<file path="src/rtl/fetch_stage.sv">
// fetch_stage: owns the PC, fetches from insmem and queues {pc, ins, fault} for decode.
// Redirects flush the queue; a faulting fetch halts until the next redirect.
module fetch_stage #(
  parameter logic [31:0] RESET_PC  = 32'h0000_0000,
  parameter int unsigned MEM_BYTES = 400,
  parameter int unsigned DEPTH     = 2
) (
  input  logic        clk,
  input  logic        rst_n,
  output logic [31:0] imem_addr,
  input  logic [31:0] imem_data,
  output logic        out_valid,
  input  logic        out_ready,
  output logic [31:0] out_pc,
  output logic [31:0] out_ins,
  output logic        out_fault,
  input  logic        redirect_valid,
  input  logic [31:0] redirect_pc,
  output logic        fetch_halted
);
  localparam int AW = $clog2(DEPTH);
  localparam logic [31:0] LAST_PC = 32'(MEM_BYTES - 4);
  typedef struct packed {
    logic [31:0] pc;
    logic [31:0] ins;
    logic        fault;
  } entry_t;
  entry_t        mem_q [DEPTH];
  entry_t        mem_d [DEPTH];
  entry_t        out_q;
  logic [AW-1:0] head_q, head_d, tail_q, tail_d;
  logic [AW:0]   count_q, count_d;
  logic [31:0]   pc_q, pc_d;
  logic          halted_q, halted_d, out_valid_q, fault, pop, push;
  assign fault = (pc_q[1:0] != 2'b00) | (pc_q > LAST_PC);
  assign pop   = out_valid_q & out_ready;
  assign push  = !halted_q & !redirect_valid & ((count_q < (AW+1)'(DEPTH)) | pop);
  always_comb begin
    mem_d = mem_q;
    if (push) mem_d[tail_q] = {pc_q, fault ? 32'h0 : imem_data, fault};
    head_d   = redirect_valid ? tail_q : head_q + AW'(pop);
    tail_d   = redirect_valid ? tail_q : tail_q + AW'(push);
    count_d  = redirect_valid ? '0 : count_q + (AW+1)'(push) - (AW+1)'(pop);
    pc_d     = redirect_valid ? redirect_pc : (push & !fault) ? pc_q + 32'd4 : pc_q;
    halted_d = redirect_valid ? 1'b0 : (push & fault) ? 1'b1 : halted_q;
  end
  always_ff @(posedge clk) mem_q <= mem_d;
  // Output registers mirror the next head so out_* never depend combinationally on inputs.
  always_ff @(posedge clk or negedge rst_n) begin
    if (!rst_n) begin
      pc_q        <= RESET_PC;
      halted_q    <= 1'b0;
      head_q      <= '0;
      tail_q      <= '0;
      count_q     <= '0;
      out_valid_q <= 1'b0;
      out_q       <= '0;
    end else begin
      pc_q        <= pc_d;
      halted_q    <= halted_d;
      head_q      <= head_d;
      tail_q      <= tail_d;
      count_q     <= count_d;
      out_valid_q <= count_d != '0;
      if (count_d != '0) out_q <= mem_d[head_d];
    end
  end
  assign imem_addr    = pc_q;
  assign out_valid    = out_valid_q;
  assign out_pc       = out_q.pc;
  assign out_ins      = out_q.ins;
  assign out_fault    = out_q.fault;
  assign fetch_halted = halted_q;
endmodule

</file>
<file path="config.mk">
export PLATFORM = asap7
export DESIGN_NAME = fetch_stage
export DESIGN_NICKNAME = d
export VERILOG_FILES = /design/src/rtl/fetch_stage.sv
export SDC_FILE = /design/constraint.sdc
export NUM_CORES = 1
export LEC_CHECK = 0
export BUFFER_PORTS_ARGS = -buffer_cell BUFx2_ASAP7_75t_R
export CAP_MARGIN = 10
export CORE_MARGIN = 2
export CORE_UTILIZATION = 60
export CORNER = BC
export CTS_BUF_LIST = BUFx4_ASAP7_75t_R BUFx8_ASAP7_75t_R
export DETAILED_ROUTE_END_ITERATION = 7
export GPL_TIMING_DRIVEN = 0
export PLACE_DENSITY = 0.84
export SLEW_MARGIN = 15
export SYNTH_ARGS = -nofsm -noshare
export SYNTH_HDL_FRONTEND = slang
export SYNTH_SLANG_ARGS = --single-unit
</file>
<file path="constraint.sdc">
# times in ps, capacitances in fF
create_clock -name clk -period 265 [get_ports clk]
set_input_delay 39.75 -clock clk [delete_from_list [all_inputs] [get_ports clk]]
set_output_delay 39.75 -clock clk [all_outputs]
set_load 1 [all_outputs]
</file>
# After elaboration in Yosys (flattened, before gate mapping)

Cells that the tools add are included.

Word-level logic and storage cells: 56
Input port bits: 68
Bits in latches: 0
Bits in read-only memories: 0
Bits in writable memories: 0
Flip-flop bits (word level): 233
Memories kept: 0

Multiply operators: 0
Shifts and indexed selects: 0
Equality and inequality tests: 0
$add $sub $neg: 5
Multiplexer cells: 14
Reductions and logical operators: 8
Bitwise logic cells: 9
Div/mod/pow operators: 0
Magnitude comparators: 5

Operators with widths:

| operator              | number |
|---|---|
| $mux 65               | 4 |
| $bwmux 130            | 1 |
| $mux 130              | 1 |
| $mux 32               | 3 |
| $demux 65 s1          | 1 |
| $add 32x3->32 const B | 1 |
| $gt 32x9->1 const B   | 1 |
| $reduce_bool 2->1     | 4 |
| $and 1x1->1           | 5 |
| $ge 2x2->1 const B    | 2 |
| $not 1->2             | 2 |
| $logic_not 1->1       | 3 |
| $mux 1                | 3 |
| $add 1x1->1           | 2 |
| $add 2x1->2           | 1 |
| $lt 2x1->1 const B    | 1 |
| $lt 2x2->1 const B    | 1 |
| $mux 2                | 1 |
| $or 1x1->1            | 2 |
| $sub 2x1->2           | 1 |
| $logic_and 1x1->1     | 1 |

# Depth between registers and ports, before layout

Gate-level depths: netlist of run 1.

Word-level depth: 10
Gate-level depth with buffers: 11
Gate-level depth less buffers: 7

# Least setup slack after synthesis of run 1

No wires, ideal clock.

Path kind: register -> register
From: register pc_q[19] (netlist: imem_addr[19])
To: register out_q, in the netlist out_ins[30]
Required time: 250.0 ps
Path buffers: 1
Arrival time: 212.8 ps
Period minus slack after synthesis: 227.8 ps
Path slack: 37.2 ps
Cell stages (with the launch flop): 8
Setup time: 15.0 ps
Cell sequence: DFFASRHQNx1 AND4x1 AND4x1 NAND2x1 BUFx2 OR4x1 AO32x1 AOI21x1

Word-level cells in the longest chain between the ends: 8

Ends and longest elaborated chain:

| element                                     | line | RTL |
|---|---|---|
| start, declared                             | 33   | `logic [31:0] pc_q, pc_d;` |
| start signal, assigned                      | 59   | `pc_q <= pc_d;` |
| $gt 32x9->1                                 | 35   | `assign fault = (pc_q[1:0] != 2'b00) \| (pc_q > LAST_PC);` |
| $or 1x1->1                                  | 35   |  |
| $mux 32                                     | 40   | `if (push) mem_d[tail_q] = {pc_q, fault ? 32'h0 : imem_data, fault};` |
| $bwmux 130                                  | 40   |  |
| $mux 130                                    | 40   |  |
| $mux 65 (not written as such) (3 in series) | 65   | `if (count_d != '0) out_q <= mem_d[head_d];` |
| end signal, assigned                        | 65   |  |
| end, declared                               | 30   | `entry_t out_q;` |

No other way between the ends. The select of a mux whose other input is x is not followed.
A chain may end at the register's enable or synchronous reset.

# Worst setup path in the final report of run 1

From: register pc_q[10] (netlist: imem_addr[10])
To: register out_q, in the netlist out_ins[7]

Same word-level chain as after synthesis.

==> impl_metrics.tcl, run 1 <==
set metrics [dict create \
    status "complete, no violations" \
    place_hpwl_um 2804 \
    fin_crit_ps 264.3 \
    post_drt_wl_per_cell_um 2.315 \
    cts.htree.levels 1 \
    syn_inst 1178 \
    io_pins 167 \
    setup_viol_count_final 0 \
    final_util 0.7521 \
    gp_congestion 0.5832 \
    synth_largest_area_cell "DFFASRHQNx1" \
    slew_violations 0 \
    clock_latency_ps 74 \
    post-place-ws_ps 7.379 \
    hold_violations 0 \
    path_max_fanout 10 \
    coreArea_um2 265.1 \
    start_util 0.6127 \
    yosysMostFrequentCell "INVx1" \
    layout-drive-gt1-share 0.4159 \
    endpoint_kind "flop" \
    synth_warnings 1 \
    dieArea_um2 418.2 \
    die-width_um 20.45 \
    startpoint_type "flop" \
    grt_remaining_overflow 0 \
    fin_worst_skew_ps 5.992 \
    hold_class "input pin to flop" \
    critPathKind "flop to flop" \
    fin_crit_sh 0.9972 \
    cts_buffers 26 \
    vias_per_cell 7.355 \
    tightest_slew_ps 121.5 \
    netlist_area_um2 162.4 \
    clockRootBuffer "BUFx4" \
    ys_seq_area_frac 0.4739 \
    grt_pass1_vias 11530 \
    fin_ws_ps 0.7458 \
    diodes 0 \
    p_leak_uw 0.1103 \
    num_rows 60 \
    avgSynthCellArea_um2 0.1379 \
    vias 12820 \
    numClockSinks 233 \
    synth_ff_type "DFFHQNx1" \
    grt_pass1_wl_um 6031 \
    cts_tree "done" \
    grt_usage 0.1100 \
    cp_data_arrival_time_ps 321 \
    ys_top_cells_by_area "DFFASRHQNx1 24%, DFFHQNx1 23%, OA21x2 6.5%" \
    ys_types 36 \
    maxCapViolations 0 \
    grt_max_degree 39 \
    ys_top_cells_by_count "167 x INVx1, 130 x DFFHQNx1, 103 x DFFASRHQNx1, 103 x OA21x2, 82 x NOR2x1" \
    area_growth_pct 22.77 \
    drtAntennaViolNets 0 \
    slew_headroom 0.6204 \
    die_y_um 20.45 \
    totalWireLength_um 4035 \
    synth_top_area_share 0.2404 \
    cts_buffer_depth 3 \
    fmax_mhz 3784 \
    nNetsFinal 1671 \
    power.density_nw_per_um2 27690 \
    ir_worst_vdd_mv 12.70 \
    clk_pin_slew_worst_paths_ps 13 \
    ys_ff_latch 233 \
    drt_iter0_markers 330 \
    ys_async_sr_fraction 0.4421 \
    cp.required_ps 321 \
    drc 0 \
    portBuffers 165 \
    firstDrtPassIters 4 \
]
-- layout by cell type, fill, tap and decap left out, types with 2 or more instances in the layout --
cell	instances
BUFx2	358
INVx1	167
DFFHQNx1	130
OA21x2	103
DFFASRHQNx1	103
TIEHIx1	103
NOR2x1	82
OA211x2	66
OR4x1	65
AO21x1	63
AND3x1	41
OR3x1	40
AND4x1	39
AOI21x1	36
OR2x2	34
OAI21x1	33
NAND3x1	32
BUFx8	29
BUFx3	21
AND2x2	19
BUFx4	15
NAND2x1	7
INVx2	6
BUFx6f	5
XNOR2x2	5
AO32x1	4
BUFx12f	3
INVx5	2
BUFx16f	2
-- final timing paths --
| kind | startpoint | endpoint | slack [ps] | cells past startpoint |
|---|---|---|---|---|
| worst max-delay path | imem_addr[10] | out_ins[7] | 0.7 | 7 |
| max in group asynchronous | rst_n | out_pc[7] | 196 | 5 |
| min in group asynchronous | rst_n | out_ins[7] | 11 | 5 |
| worst max register to register | imem_addr[10] | out_ins[7] | 0.7 | 7 |
| worst min-delay path | imem_data[9] | mem_q[10] | 3 | 5 |
| worst min register to register | mem_q[7] | mem_q[7] | 35 | 1 |
-- per-layer routing --
metal	track usage	routed length (um)
M7	0	0
M2	0.2447	1331
M3	0.2308	1996
M6	0	3
M5	0.02624	152
M4	0.03398	551
-- through the flow --
step | power (uW) | instance area (um^2) | std cells | setup TNS [ps] | hold WS (ps)
final | 5520 | 199.4 | 1743 | 0 | 3.233
after global routing | 5678 | 199.4 | 1743 | -0.9123 | 0.3287
after CTS | 5505 | 197.5 | 1719 | 0 | 0.03406
after detailed placement | 4399 | 183.0 | 1567 | 0 | 34.78
after global placement | 4367 | 182.4 | 1565 | 0 | 34.38
after floorplan | 3907 | 166.9 | 1280 | 0 | 22.85
-- registers in the layout (all words and copies together) (netlist names) --
signal	flops
mem_q	130
imem_addr	32
out_ins	32
out_pc	32
count_q	2
fetch_halted	1
head_q	1
out_fault	1
out_valid	1
tail_q	1
-- where the power goes --
group	total (uW)	internal [uW]	switching, uW
clock network	1100	630	467
logic	2260	1170	1090
registers	2160	1970	191
total	5520	3770	1750
-- logic make-up after synthesis --
| family | after synthesis | share of synthesized area |
|---|---|---|
| AO/OA/AOI/OAI | 310 | 0.2036 |
| XOR/XNOR | 5 | 0.004938 |
| buffers and inverters | 266 | 0.09625 |
| flip-flops | 233 | 0.4739 |
| other | 1 | 0.0002693 |
| AND/OR/NAND/NOR | 363 | 0.2210 |
-- critical path, stage by stage (launching register included) --
cell	delay [ps]
DFFASRHQNx1	55
AND4x1	28
AND4x1	33
NAND2x1	25
BUFx2	32
OR4x1	37
NAND3x1	12
OA211x2	21
-- cell type report --
type	instances	area, um^2
inverter	172	7.713
clock inverter	4	0.2333
sequential	233	76.95
fill	1221	65.70
clock buffer	44	6.605
tap	120	3.499
tie	103	4.505
multi-input combinational	678	69.77
timing repair buffer	295	22.15
buffer	94	7.946
-- timing repair --
action / CTS / global route
endpoints found under the setup margin: 0 / 28
setup buffers: 0 / 9
gates resized for setup: 0 / 2
hold buffers: 104 / 15
hold endpoints to repair: 125 / 15
Note: power is estimated with default switching activity, not from simulation.
==> run 2: changes to the inputs <==
Clock period 265 ps to 280 ps, I/O delays scaled along.
==> run 2 against run 1 <==
Worst setup slack better by 12 ps. Maximum frequency fell by 1.1%. Hold slack improved by 0.89 ps. Cell count down 1.5%. Via count fell by 1.5%. Sequential cell count stayed put. Largest cell class unchanged.
==> impl_metrics.tcl, run 2 (synthesis results as in run 1) <==
set metrics [dict create \
    final_common_cell "BUFx2" \
    crit_end "out_ins[24]" \
    final_util 0.7441 \
    gp_congestion 0.5832 \
    cp_cell_sequence "AND4x1 -> AND4x1 -> NAND2x1 -> BUFx2 -> OR4x1 -> NAND3x1 -> OA211x2" \
    sequentialPowerShare 0.392 \
    io_pins 167 \
    cp_top_family "simple AND/OR/NAND/NOR gates" \
    path_max_fanout 10 \
    place_hpwl_um 2804 \
    die-width_um 20.45 \
    fin_crit_ps 267.1 \
    grt_remaining_overflow 0 \
    power.density_nw_per_um2 26420 \
    cp_slowest_stage_delay_ps 55 \
    cp_data_arrival_time_ps 324 \
    p_leak_uw 0.1087 \
    crit_top_cell "AND4x1" \
    fin_ws_ps 12.92 \
    fin_area_um2 197.2 \
    path_buf_inv 1 \
    portBuffers 165 \
    fmax_mhz 3744 \
    switchingPower_uw 1650 \
    rrSetupSlack_ps 13 \
    startpoint_type "flop" \
    swShare 0.3168 \
    grt_pass1_vias 11430 \
    coreArea_um2 265.1 \
    topRoutingLayerUsed "M6" \
    grt_pass1_wl_um 5983 \
    maxCapViolations 0 \
    dieArea_um2 418.2 \
    drtAntennaViolNets 0 \
    diodes 0 \
    rsz0062_at_grt "no" \
    r2r_cells 7 \
    tightest_slew_ps 123.5 \
    ir_worst_vdd_mv 12.67 \
    m2_length_um 1347 \
    hold_violations 0 \
    firstDrtPassIters 4 \
    post-place-ws_ps 22.38 \
    clockRootBuffer "BUFx4" \
    numClockSinks 233 \
    cts.htree.levels 1 \
    fin_crit_sh 0.9538 \
    fill_cells 1257 \
    largest_register_ffs 130 \
    fin_worst_skew_ps 6.770 \
    totalWireLength_um 3972 \
    total_power_uw 5210 \
    setup_viol_count_final 0 \
    post_drt_wl_per_cell_um 2.315 \
    startpoint "imem_addr[19]" \
    clockPowerShare 0.200 \
    clk_pin_slew_worst_paths_ps 14 \
    cts_buffer_depth 3 \
    hold_class "input pin to flop" \
    drc 0 \
    pwr-share-comb 0.408 \
    grt_usage 0.1090 \
    postCtsSetupRepairBufs 0 \
    top_register "mem_q" \
    die_y_um 20.45 \
    cp.required_ps 337 \
    status "complete, no violations" \
    rr_endpoint "out_ins[24]" \
    cp_slowest_cell "DFFASRHQNx1" \
    drt_iter0_markers 339 \
    nNetsFinal 1644 \
    wl_m4_um 527 \
    tns_ps 0 \
    clock_latency_ps 74 \
    critPathKind "flop to flop" \
    crit_cells 7 \
    cts_tree "done" \
    num_rows 60 \
    slew_headroom 0.6140 \
    vias 12630 \
    endpoint_kind "flop" \
    start_util 0.6127 \
    area_growth_pct 21.46 \
    layout-drive-gt1-share 0.4060 \
    cts_buffers 26 \
    vias_per_cell 7.361 \
    internal_power_uw 3560 \
    final_cell_mix "342 x BUFx2, 167 x INVx1, 130 x DFFHQNx1" \
    routed-wl-m3_um 1961 \
    r2r_start "imem_addr[19]" \
    grt_max_degree 39 \
    slew_violations 0 \
    placed_area_um2 183.0 \
]
[run 2: layout make-up]
class / count / area, um^2 / area share
Buffer: 94 / 7.917 / 0.04014
Multi-Input combinational cell: 678 / 69.77 / 0.3537
Inverter: 172 / 7.713 / 0.03910
Timing Repair Buffer: 268 / 20.05 / 0.1016
Tie cell: 103 / 4.505 / 0.02284
Sequential cell: 233 / 76.95 / 0.3902
Tap cell: 120 / 3.499 / 0.01774
Clock inverter: 4 / 0.2333 / 0.001183
Clock buffer: 44 / 6.605 / 0.03349
[run 2: tightest hold or removal path, stage by stage]
cell    delay (ps)
BUFx2           11
BUFx2           12
AND2x2          13
AO21x1          12
[run 2: worst min path at each step]
stage                         start             to  slack, ps  depth (start not counted)
finish              redirect_pc[24]  imem_addr[24]          4                          4
global route          imem_data[13]      mem_q[14]        0.1                          5
CTS                           rst_n     out_ins[7]        0.5                          4
detailed placement        mem_q[30]      mem_q[30]         35                          1
global placement          mem_q[28]      mem_q[28]         34                          1
floorplan                     rst_n     count_q[0]         25                          0
[run 2: through the flow]
stage	cells	hold WS, ps
final	1716	4.126
after global routing	1716	0.1496
after global placement	1565	34.38
after floorplan	1280	25.10
after CTS	1705	0.5155
after detailed placement	1567	34.78
[run 2: routing by layer]
layer	vias up	GRT usage
M3	931	0.2299
M6	0	0
M1	4694	-
M2	6876	0.2433
M7	-	0
M4	129	0.03464
M5	2	0.02259
[run 2: what timing repair did]
item	CTS	global route
gates resized for setup	0	0
hold buffers	90	11
endpoints found under the hold margin	125	11
[run 2: power groups by stage]
stage / sequential [uW] / clock, uW / combinational, uW
floorplan: 2060 / 0 / 1640
global placement: 2080 / 0 / 2060
detailed placement: 2080 / 0 / 2080
CTS: 2050 / 1040 / 2120
global route: 2060 / 1080 / 2210
finish: 2040 / 1040 / 2120
